--- src/rtl/mult_pkg.sv ---
// Shared definitions for the multiplier result path.
package mult_pkg;

    localparam int unsigned RESULT_W      = 16;
    localparam int unsigned DEFAULT_DEPTH = 4;
    localparam logic [7:0]  DROP_MAX      = 8'hFF;

    typedef logic [RESULT_W-1:0] product_t;

endpackage

--- src/rtl/sync_fifo.sv ---
// First-word fall-through FIFO with explicit occupancy counter.
// A push while full is accepted only when a pop frees the slot in the same cycle.
module sync_fifo #(
    parameter int unsigned WIDTH = 16,
    parameter int unsigned DEPTH = 4
) (
    input  logic                     clk,
    input  logic                     rst,
    input  logic                     push_i,
    input  logic                     pop_i,
    input  logic [WIDTH-1:0]         wdata_i,
    output logic [WIDTH-1:0]         rdata_o,
    output logic                     valid_o,
    output logic                     push_ok_o,
    output logic [$clog2(DEPTH):0]   count_o,
    output logic                     full_o
);

    localparam int unsigned PtrW = $clog2(DEPTH);
    localparam int unsigned CntW = PtrW + 1;

    logic [WIDTH-1:0] mem_q [DEPTH];
    logic [PtrW-1:0]  wr_ptr_q, wr_ptr_d;
    logic [PtrW-1:0]  rd_ptr_q, rd_ptr_d;
    logic [CntW-1:0]  count_q, count_d;
    logic             pop_ok;
    logic             push_ok;
    logic             full;

    assign full    = (count_q == CntW'(DEPTH));
    assign pop_ok  = pop_i && (count_q != '0);
    assign push_ok = push_i && (!full || pop_ok);

    always_comb begin
        wr_ptr_d = wr_ptr_q;
        rd_ptr_d = rd_ptr_q;
        count_d  = count_q;
        if (push_ok) begin
            wr_ptr_d = wr_ptr_q + PtrW'(1);
        end
        if (pop_ok) begin
            rd_ptr_d = rd_ptr_q + PtrW'(1);
        end
        unique case ({push_ok, pop_ok})
            2'b10:   count_d = count_q + CntW'(1);
            2'b01:   count_d = count_q - CntW'(1);
            default: count_d = count_q;
        endcase
    end

    always_ff @(posedge clk or posedge rst) begin
        if (rst) begin
            wr_ptr_q <= '0;
            rd_ptr_q <= '0;
            count_q  <= '0;
        end else begin
            wr_ptr_q <= wr_ptr_d;
            rd_ptr_q <= rd_ptr_d;
            count_q  <= count_d;
        end
    end

    // Storage needs no reset; entries are only visible through count_q.
    always_ff @(posedge clk) begin
        if (push_ok) begin
            mem_q[wr_ptr_q] <= wdata_i;
        end
    end

    assign rdata_o   = mem_q[rd_ptr_q];
    assign valid_o   = (count_q != '0);
    assign push_ok_o = push_ok;
    assign count_o   = count_q;
    assign full_o    = full;

endmodule

--- src/rtl/mult_result_buffer.sv ---
// Collects multiplier products into a FWFT FIFO, keeping a saturating sum and a drop count.
module mult_result_buffer
    import mult_pkg::*;
#(
    parameter int unsigned DEPTH = DEFAULT_DEPTH,
    parameter int unsigned ACC_W = 24
) (
    input  logic                   clk,
    input  logic                   rst,
    input  logic                   d_end_i,
    input  product_t               result_i,
    input  logic                   clear_i,
    output logic                   out_valid_o,
    input  logic                   out_ready_i,
    output product_t               out_data_o,
    output logic [$clog2(DEPTH):0] count_o,
    output logic                   full_o,
    output logic [ACC_W-1:0]       acc_o,
    output logic                   acc_ovf_o,
    output logic [7:0]             drop_cnt_o
);

    logic             push_ok;
    logic             drop;
    logic [ACC_W-1:0] acc_q, acc_d;
    logic             ovf_q, ovf_d;
    logic [7:0]       drop_q, drop_d;
    logic [ACC_W:0]   sum;
    logic [ACC_W-1:0] result_ext;

    sync_fifo #(
        .WIDTH (RESULT_W),
        .DEPTH (DEPTH)
    ) u_fifo (
        .clk       (clk),
        .rst       (rst),
        .push_i    (d_end_i),
        .pop_i     (out_ready_i),
        .wdata_i   (result_i),
        .rdata_o   (out_data_o),
        .valid_o   (out_valid_o),
        .push_ok_o (push_ok),
        .count_o   (count_o),
        .full_o    (full_o)
    );

    assign drop       = d_end_i && !push_ok;
    assign result_ext = {{(ACC_W - RESULT_W){1'b0}}, result_i};
    assign sum        = {1'b0, acc_q} + {1'b0, result_ext};

    always_comb begin
        acc_d  = acc_q;
        ovf_d  = ovf_q;
        drop_d = drop_q;
        if (clear_i) begin
            // A product arriving with clear starts the new sum; a drop in that cycle still counts.
            acc_d  = d_end_i ? result_ext : '0;
            ovf_d  = 1'b0;
            drop_d = drop ? 8'd1 : 8'd0;
        end else begin
            if (d_end_i) begin
                acc_d = sum[ACC_W] ? '1 : sum[ACC_W-1:0];
                ovf_d = ovf_q | sum[ACC_W];
            end
            if (drop && (drop_q != DROP_MAX)) begin
                drop_d = drop_q + 8'd1;
            end
        end
    end

    always_ff @(posedge clk or posedge rst) begin
        if (rst) begin
            acc_q  <= '0;
            ovf_q  <= 1'b0;
            drop_q <= '0;
        end else begin
            acc_q  <= acc_d;
            ovf_q  <= ovf_d;
            drop_q <= drop_d;
        end
    end

    assign acc_o      = acc_q;
    assign acc_ovf_o  = ovf_q;
    assign drop_cnt_o = drop_q;

endmodule

--- config.mk ---
export PLATFORM = ihp-sg13g2
export DESIGN_NAME = mult_result_buffer
export DESIGN_NICKNAME = d
export VERILOG_FILES = /design/src/rtl/mult_pkg.sv /design/src/rtl/sync_fifo.sv /design/src/rtl/mult_result_buffer.sv
export SDC_FILE = /design/constraint.sdc
export NUM_CORES = 1
export LEC_CHECK = 0
export BUFFER_PORTS_ARGS = -buffer_cell sg13g2_buf_2
export CAP_MARGIN = 20
export CORE_ASPECT_RATIO = 1.25
export CORE_MARGIN = 20
export CORE_UTILIZATION = 59
export CTS_CLUSTER_SIZE = 7
export DETAILED_ROUTE_END_ITERATION = 6
export GPL_TIMING_DRIVEN = 1
export PLACE_DENSITY = 0.87
export SYNTH_ARGS = -nofsm -noshare
export SYNTH_HDL_FRONTEND = slang
export SYNTH_SLANG_ARGS = --single-unit
--- constraint.sdc ---
create_clock -name clk -period 2.5 [get_ports clk]
set_input_delay 0.125 -clock clk [delete_from_list [all_inputs] [get_ports clk]]
set_output_delay 0.125 -clock clk [all_outputs]
set_load 0.02 [all_outputs]
# Yosys cells after proc, flatten, opt, wreduce, memory -nomap -nowiden
# Memory sizes are Yosys's and may differ from the RTL's.
# Cells that the tools add are included.
dict set report op_classes {
  bitwise 1
  n_reduce_logical 11
  add_sub_neg 6
  n_mux 12
  n_eq_ne 4
}
# cell n
set ops {}
lappend ops {{$mux W24} 3}
lappend ops {{$add A24 B16 Y25} 1}
lappend ops {{$mux W16} 1}
lappend ops {{$mux W8} 2}
lappend ops {{$add A8 B1 Y8 const B} 1}
lappend ops {{$ne A8 B8 Y1 const B} 1}
lappend ops {{$pmux W3 S2} 1}
lappend ops {{$reduce_bool A2 Y1} 3}
lappend ops {{$mux W1} 5}
lappend ops {{$add A2 B1 Y2 const B} 2}
lappend ops {{$logic_and A1 B1 Y1} 4}
lappend ops {{$add A3 B1 Y3 const B} 1}
lappend ops {{$eq A3 B3 Y1 const B} 1}
lappend ops {{$reduce_bool A3 Y1} 1}
lappend ops {{$sub A3 B1 Y3 const B} 1}
lappend ops {{$eq A2 B1 Y1 const B} 1}
lappend ops {{$eq A2 B2 Y1 const B} 1}
lappend ops {{$logic_not A1 Y1} 2}
lappend ops {{$logic_or A1 B1 Y1} 1}
lappend ops {{$or A1 B1 Y1} 1}
dict set report word_totals {
  output_inout_bits 54
  reg_bits 40
  ramBits 64
  word_cells 41
  n_memories 1
}
# name words word_bits read_ports rd_ports_with_merged_regs wr line_no
set mem_list {}
lappend mem_list {u_fifo.mem_q 4 16 1 0 1 sync_fifo.sv:22} ;# logic [WIDTH-1:0] mem_q [DEPTH];

# Depth between registers and ports, before layout
# Gate-level depths: netlist of the first run.
dict set report logic_depth {
  word_depth 9
  mapped_depth 14
  ltp_nobuf 10
}

# Modules after synthesis
# Synthesis of the first run repeated with hierarchy kept, for this count alone.
dict set report unflattened {
  hier_cells 568
  hier_area_um2 10824.3
}
# mod n_inst cells_each area_per_inst_um2
set by_module_without_submodules {}
lappend by_module_without_submodules {sync_fifo 1 204 5994.8}
lappend by_module_without_submodules {mult_result_buffer 1 364 4829.6}

# Worst setup path before layout of the first run
# OpenSTA, ideal clock, no wires.
dict set report synth_timing {
  path_type {register to register}
  from {reg acc_q[2], in the netlist acc_o[2]}
  to {reg acc_q[22], in the netlist acc_o[22]}
  slack_ns 0.528
  arrival_time_ns 1.834
  path_buffers 4
  path_stages_with_launch 15
  cell_sequence {dfrbpq_1 > buf_16 > a21oi_2 > o21ai_1 > a221oi_1 > nand3b_1 > and3_1 > buf_4 > nor4_1 > or3_1 > buf_8 > and4_1 > buf_8 > nand3_1 > a221oi_1}
}
dict set report synth_between {
  elab_chain_cells 4
}
# element line_no
set synth_rtl {}
lappend synth_rtl {{start, declared} mult_result_buffer.sv:25} ;# logic [ACC_W-1:0] acc_q, acc_d;
lappend synth_rtl {{start signal, assigned} mult_result_buffer.sv:73} ;# acc_q <= '0;
lappend synth_rtl {{start signal, assigned} mult_result_buffer.sv:77} ;# acc_q <= acc_d;
lappend synth_rtl {{$add A24 B16 Y25} mult_result_buffer.sv:49} ;# assign sum = {1'b0, acc_q} + {1'b0, result_ext};
lappend synth_rtl {{$mux W24} mult_result_buffer.sv:62} ;# acc_d = sum[ACC_W] ? '1 : sum[ACC_W-1:0];
lappend synth_rtl {{$mux W24} mult_result_buffer.sv:61} ;# if (d_end_i) begin
lappend synth_rtl {{$mux W24} mult_result_buffer.sv:55} ;# if (clear_i) begin
# Every way passes these cells. The select of a mux whose other input is x is not followed.
# A chain may end at the register's enable or synchronous reset.

# Worst setup path after layout of the first run
# Ends and elaborated chain as after synthesis.

==> results of run 1 <==
[cell families after synthesis]
| kind of cell | count (synthesis) | share of synthesized area [%] |
|---|---|---|
| other | 1 | 0.06578 |
| xor gates and xnor gates | 18 | 2.368 |
| buffers and inverters | 90 | 7.499 |
| muxes | 75 | 15.23 |
| DFF | 104 | 46.18 |
| and+or+nand+nor | 212 | 17.09 |
| AOI/OAI and AO/OA | 128 | 11.57 |
[flip-flops by register name (all words and copies together) (netlist names)]
name             flops
u_fifo.wr_ptr_q      2
acc_o               24
drop_cnt_o           8
acc_ovf_o            1
u_fifo.rd_ptr_q      2
u_fifo.count_o       3
u_fifo.mem_q        64
[power by group through the flow]
stage	Clock, mW	Combinational [mW]	Sequential, mW
global placement	0	1.79	3.37
CTS	1.48	1.85	3.40
finish	1.46	1.83	3.39
detailed placement	0	1.84	3.42
floorplan	0	1.41	3.30
global route	1.54	1.98	3.45
[stage by stage]
stage / utilization (%) / cell area (um2) / setup WS, ps / std cells / power, mW
after global placement: 65.96 / 11860 / 436.8 / 753 / 5.162
after CTS: 70.37 / 12650 / 368.5 / 778 / 6.729
after global routing: 70.37 / 12650 / 125.7 / 778 / 6.975
final: 70.37 / 12650 / 341.0 / 778 / 6.681
after detailed placement: 65.96 / 11860 / 317.7 / 753 / 5.254
after floorplan: - / 11490 / 528.0 / 691 / 4.712
[cell type report]
| class | instances | area (um2) | area share, % |
|---|---|---|---|
| Multi-Input combinational cell | 433 | 5104 | 40.35 |
| Timing Repair Buffer | 123 | 1032 | 8.162 |
| Clock inverter | 8 | 43.55 | 0.3443 |
| Clock buffer | 17 | 749.3 | 5.925 |
| Inverter | 29 | 159.7 | 1.262 |
| Sequential cell | 104 | 5095 | 40.28 |
| Tie cell | 64 | 464.5 | 3.672 |
[routing by layer]
metal	up-vias	share of wire [%]	wire length, um	global-route usage (%)
Metal2	2319	54	11600	25.72
Metal1	2526	-	-	-
Metal5	-	0.042	9	0
Metal3	188	41	8711	13.18
Metal4	2	4.6	987	0.08863
[final timing paths]
check	endpoint	slack, ps	depth (start not counted)
min in group asynchronous	drop_cnt_o[5]	140	2
max in group asynchronous	acc_o[23]	1680	5
worst min register to register	u_fifo.mem_q[3][9]	290	2
worst min-delay path	u_fifo.mem_q[0][4]	50	2
worst max-delay path	acc_o[22]	340	10
worst max register to register	acc_o[22]	340	10
[cells in the final DEF (no fill, tap or decap), types with 4 or more instances in the layout]
cell type / instances
dfrbpq_1: 104
buf_2: 77
o21ai_1: 65
tiehi: 64
mux2_1: 59
nor2_1: 50
nand2_1: 49
buf_1: 46
inv_1: 36
nand3_1: 33
a21oi_1: 30
nor3_1: 17
mux4_1: 16
buf_16: 16
a21o_1: 15
and2_1: 13
nand4_1: 12
xnor2_1: 11
a22oi_1: 10
xor2_1: 7
a221oi_1: 6
and3_1: 5
nor4_1: 5
nand3b_1: 4
and4_1: 4
nand2b_1: 4
==> results.cfg, run 1 <==
[sta]
final-hold-violation-count = 0
rsz0062_at_grt = no
slew-limit-headroom_pct = 78.77
worstMarginPinSlew_ps = 532.3
finalWorstPathRequiredPeriod_ps = 2159
timing.final.crit_share_pct = 86.36
hold_ws_ps = 47.82
finalSetupTns_ps = 0
drv_slew = 0
setup_violations = 0
fmax_mhz = 463.2
fin_skew_ps = 11.73
drv_fanout = 1

[floorplan]
row_count = 39
start_util_pct = 61.39
die_y_um = 192.9
fp.coreArea_um2 = 17970
die-area_um2 = 31310
die_width_um = 162.3
ios = 75
taps = 0

[layout]
num-nets-final = 793
area_growth_pct = 14.64
drive_gt1_share_pct = 13.37
num_antenna_cells = 0
num-fill-cells = 778

[setup_path]
cp_top_family = simple AND/OR/NAND/NOR gates
crit_start = acc_o[2]
crit_required_ps = 2660
critPathMaxFanout = 8
arrival_ps = 2310
endpoint_kind = flop
cp_common_cell = a221oi_1
r2r_start = acc_o[2]
path_buf_inv = 0
worstSetupPathType = flop to flop
path_cells = a21oi_2, o21ai_1, a221oi_1, nand3b_1, and3_1, nor4_1, or3_1, and4_1, nand3_1, a221oi_1
start_kind = flop
crit_slowest_cell = and4_1
max_stage_delay_ps = 300

[placement]
port_buffers = 74
dp_hpwl_um = 16490
gp_congestion = 0.5232

[global_route]
overflow = 0
grt_pass1_wl_um = 33150
grt_pass1_vias = 4953
antenna_found_initial = 0
grt_max_degree = 17
grt_usage_pct = 9.343

[detailed_routing]
drt-vias-per-instance = 6.472
ant_nets = 0
dr.first_iter.drc_count = 337
firstDrtPassIters = 5
vias = 5035
drcViolationCount = 0
drt-wirelength-per-cell_um = 27.39
totalWireLength_um = 21310

[min_path]
hold_path.startpoint = result_i[4]
min_path_type = input port to flop

[yosys]
yosys-top-cells-count = dfrbpq_1, o21ai_1, mux2_1
synth.most_common_cell = dfrbpq_1
ys_ff_latch = 104
postSynthCellCount = 628
syn_area_um2 = 11030
synth-seq-area-share_pct = 46.18
ys_types = 39
yosys_most_used_dff = dfrbpq_1
synth_top_cell_area_share_pct = 46.18
syn_area_per_cell_um2 = 17.57
synth_area_leaders = dfrbpq_1, mux2_1, mux4_1
ys_warn_count = 1
synth_top_cell_by_area = dfrbpq_1

[cts]
cts_tree = built
root_buffer = buf_8
cts_buffers = 17
cts_setup_buffers = 0
clk_pin_slew_ps = 30
insertion_delay_ps = 300
hold_buffers = 0
cts_buffer_depth = 2
post_cts_resized = 0
clock-sinks = 104
ctsHtreeMaxLevel = 4

[power_and_ir_drop]
clockPowerShare_pct = 21.9
seq_power_share_pct = 50.8
vdd_drop_max_mv = 10.55
leakage_nw = 423.9
power_density_nw_per_um2 = 528.2
pwr-share-comb_pct = 27.3
power.internal_mw = 5.026
sw_frac_of_total_pct = 24.76
switchingPower_mw = 1.654

[outcome]
violations = fanout limit
status = finished with violations

[run]
cap_violations = 0
Power figures use the tool's default switching activity.
==> run 2, diff against run 1 <==
--- a/config.mk
+++ b/config.mk
@@ -5,11 +5,12 @@
 export SDC_FILE = /design/constraint.sdc
 export NUM_CORES = 1
 export LEC_CHECK = 0
+export ABC_AREA = 1
 export BUFFER_PORTS_ARGS = -buffer_cell sg13g2_buf_2
 export CAP_MARGIN = 20
 export CORE_ASPECT_RATIO = 1.25
 export CORE_MARGIN = 20
-export CORE_UTILIZATION = 59
+export CORE_UTILIZATION = 58
 export CTS_CLUSTER_SIZE = 7
 export DETAILED_ROUTE_END_ITERATION = 6
 export GPL_TIMING_DRIVEN = 1
==> results.cfg, run 2 <==
[setup_path]
max_stage_delay_ps = 220
path_cells = nand2_2, o21ai_1, nand2_2, nand2_2, nand2_2, nand2_2, nand2_2, nand2_2, nand3_1, nand2_2, nand3_1, nand2_2, nand2_2, nand2_2, nand3_1, nand2_2, nand2_2, a21oi_2, nand3_1, inv_4, buf_2, o21ai_1, nand2_1
worstSetupPathType = flop to flop
start_kind = flop
crit_slowest_cell = dfrbpq_1
critPathMaxFanout = 8
crit_required_ps = 2670
cp_common_cell = nand2_2
endpoint_kind = flop
arrival_ps = 2470

[cts]
cts_tree = built
cts_buffers = 17
ctsHtreeMaxLevel = 4
clock-sinks = 104
clk_pin_slew_ps = 30
insertion_delay_ps = 300
hold_buffers = 0
cts_buffer_depth = 2
root_buffer = buf_8

[run]
cap_violations = 0

[sta]
finalWorstPathRequiredPeriod_ps = 2300
finalSetupTns_ps = 0
final-hold-violation-count = 0
worstMarginPinSlew_ps = 389.2
fmax_mhz = 434.7
slew-limit-headroom_pct = 84.48
fin_skew_ps = 5.754
rsz0062_at_grt = no
setup_ws_ps = 199.6
setup_violations = 0
drv_slew = 0
drv_fanout = 1
timing.final.crit_share_pct = 92.02

[power_and_ir_drop]
power.total_mw = 6.348
vdd_drop_max_mv = 10.74
power_density_nw_per_um2 = 535.8
leakage_nw = 350.7

[floorplan]
row_count = 37
die_width_um = 156.8
start_util_pct = 60.83
taps = 0
die-area_um2 = 29150
fp.coreArea_um2 = 16250
ios = 75
die_y_um = 185.9

[layout]
num_antenna_cells = 0
mostFrequentLayoutCell = nand2_1
layout_common_cells = nand2_1, dfrbpq_1, o21ai_1, buf_2, inv_1
drive_gt1_share_pct = 13.33
regMostFlops = u_fifo.mem_q
area_growth_pct = 19.88
largest_register_ffs = 64
num-nets-final = 863
fin_util_pct = 72.93
stdcell_count = 848

[detailed_routing]
vias = 4966
drt-vias-per-instance = 5.856
drt-wirelength-per-cell_um = 23.34
firstDrtPassIters = 5
ant_nets = 0
dr.first_iter.drc_count = 278
totalWireLength_um = 19790
drcViolationCount = 0

[global_route]
grt_pass1_wl_um = 31360
grt_pass1_vias = 4907
antenna_found_initial = 0
grt_max_degree = 17
overflow = 0
grt_usage_pct = 9.494

[yosys]
syn_area_per_cell_um2 = 14.62
synth.most_common_cell = nand2_1
ys_types = 27
synth_top_cell_area_share_pct = 51.56
synth-seq-area-share_pct = 51.56
ys_ff_latch = 104
postSynthCellCount = 676
synth_top_cell_by_area = dfrbpq_1
yosys-top-cells-count = nand2_1, dfrbpq_1, o21ai_1
syn_area_um2 = 9883
ys_warn_count = 1
synth_area_leaders = dfrbpq_1, nand2_1, o21ai_1
yosys_most_used_dff = dfrbpq_1

[outcome]
violations = fanout limit
status = finished with violations

[placement]
dp_hpwl_um = 15640
port_buffers = 74
dp.cells = 823
dp_slack_ps = 261.0
gp_congestion = 0.5564

[min_path]
min_path_type = input port to flop
==> run 2: final cells by class <==
cell class	count	area, um2
Multi-Input combinational cell	478	4175
Sequential cell	104	5095
Tie cell	64	464.5
Timing Repair Buffer	118	992.5
Clock inverter	8	43.55
Fill cell	761	4398
Inverter	59	328.4
Clock buffer	17	749.3
==> run 2: critical path, delay by kind of cell (launching register included) <==
kind,cells,cell delay (ps)
AOI/OAI and AO/OA,3,390
buffers and inverters,2,220
DFF,1,220
and+or+nand+nor,18,1330
==> run 2: repair_timing <==
action / CTS / global route
resized for setup: 0 / 1
setup endpoints to repair: 0 / 8
setup buffers: 0 / 0
==> run 2: cell families (layout without fill, tap and decap cells) <==
logic type                after synthesis  in the layout  share of synthesized area [%]
buffers and inverters                  93            202                          6.133
xor gates and xnor gates               24             24                          3.525
and+or+nand+nor                       283            283                          22.29
AOI/OAI and AO/OA                     171            171                          16.42
other                                   1             64                        0.07344
DFF                                   104            104                          51.56
==> run 2: path summary, 6_finish.rpt <==
path / slack, ps / cells past startpoint / end / startpoint
worst min register to register: 290 / 2 / u_fifo.mem_q[0][6] / u_fifo.mem_q[0][6]
worst max register to register: 200 / 23 / acc_o[10] / acc_o[0]
max in group asynchronous: 1700 / 4 / u_fifo.rd_ptr_q[0] / rst
worst min-delay path: 50 / 3 / acc_o[15] / result_i[15]
worst max-delay path: 200 / 23 / acc_o[10] / acc_o[0]
min in group asynchronous: 220 / 2 / drop_cnt_o[2] / rst
==> run 2: per-stage QoR <==
stage	cell area [um2]	hold slack, ps
finish	11850	49.76
global route	11850	25.22
global placement	11050	278.2
detailed placement	11050	282.2
CTS	11850	34.41
floorplan	10340	257.3
==> run 2: routing by layer <==
metal,routed length (um),vias to the layer above,track usage [%]
Metal5,26,-,0
Metal4,863,3,0.1739
Metal3,7843,150,13.52
Metal2,11060,2249,25.73
Metal1,-,2564,-
==> run 2: power breakdown <==
group | switching (mW) | internal [mW]
Sequential | 0.240 | 3.04
Clock | 0.483 | 0.967
Combinational | 1.03 | 0.588
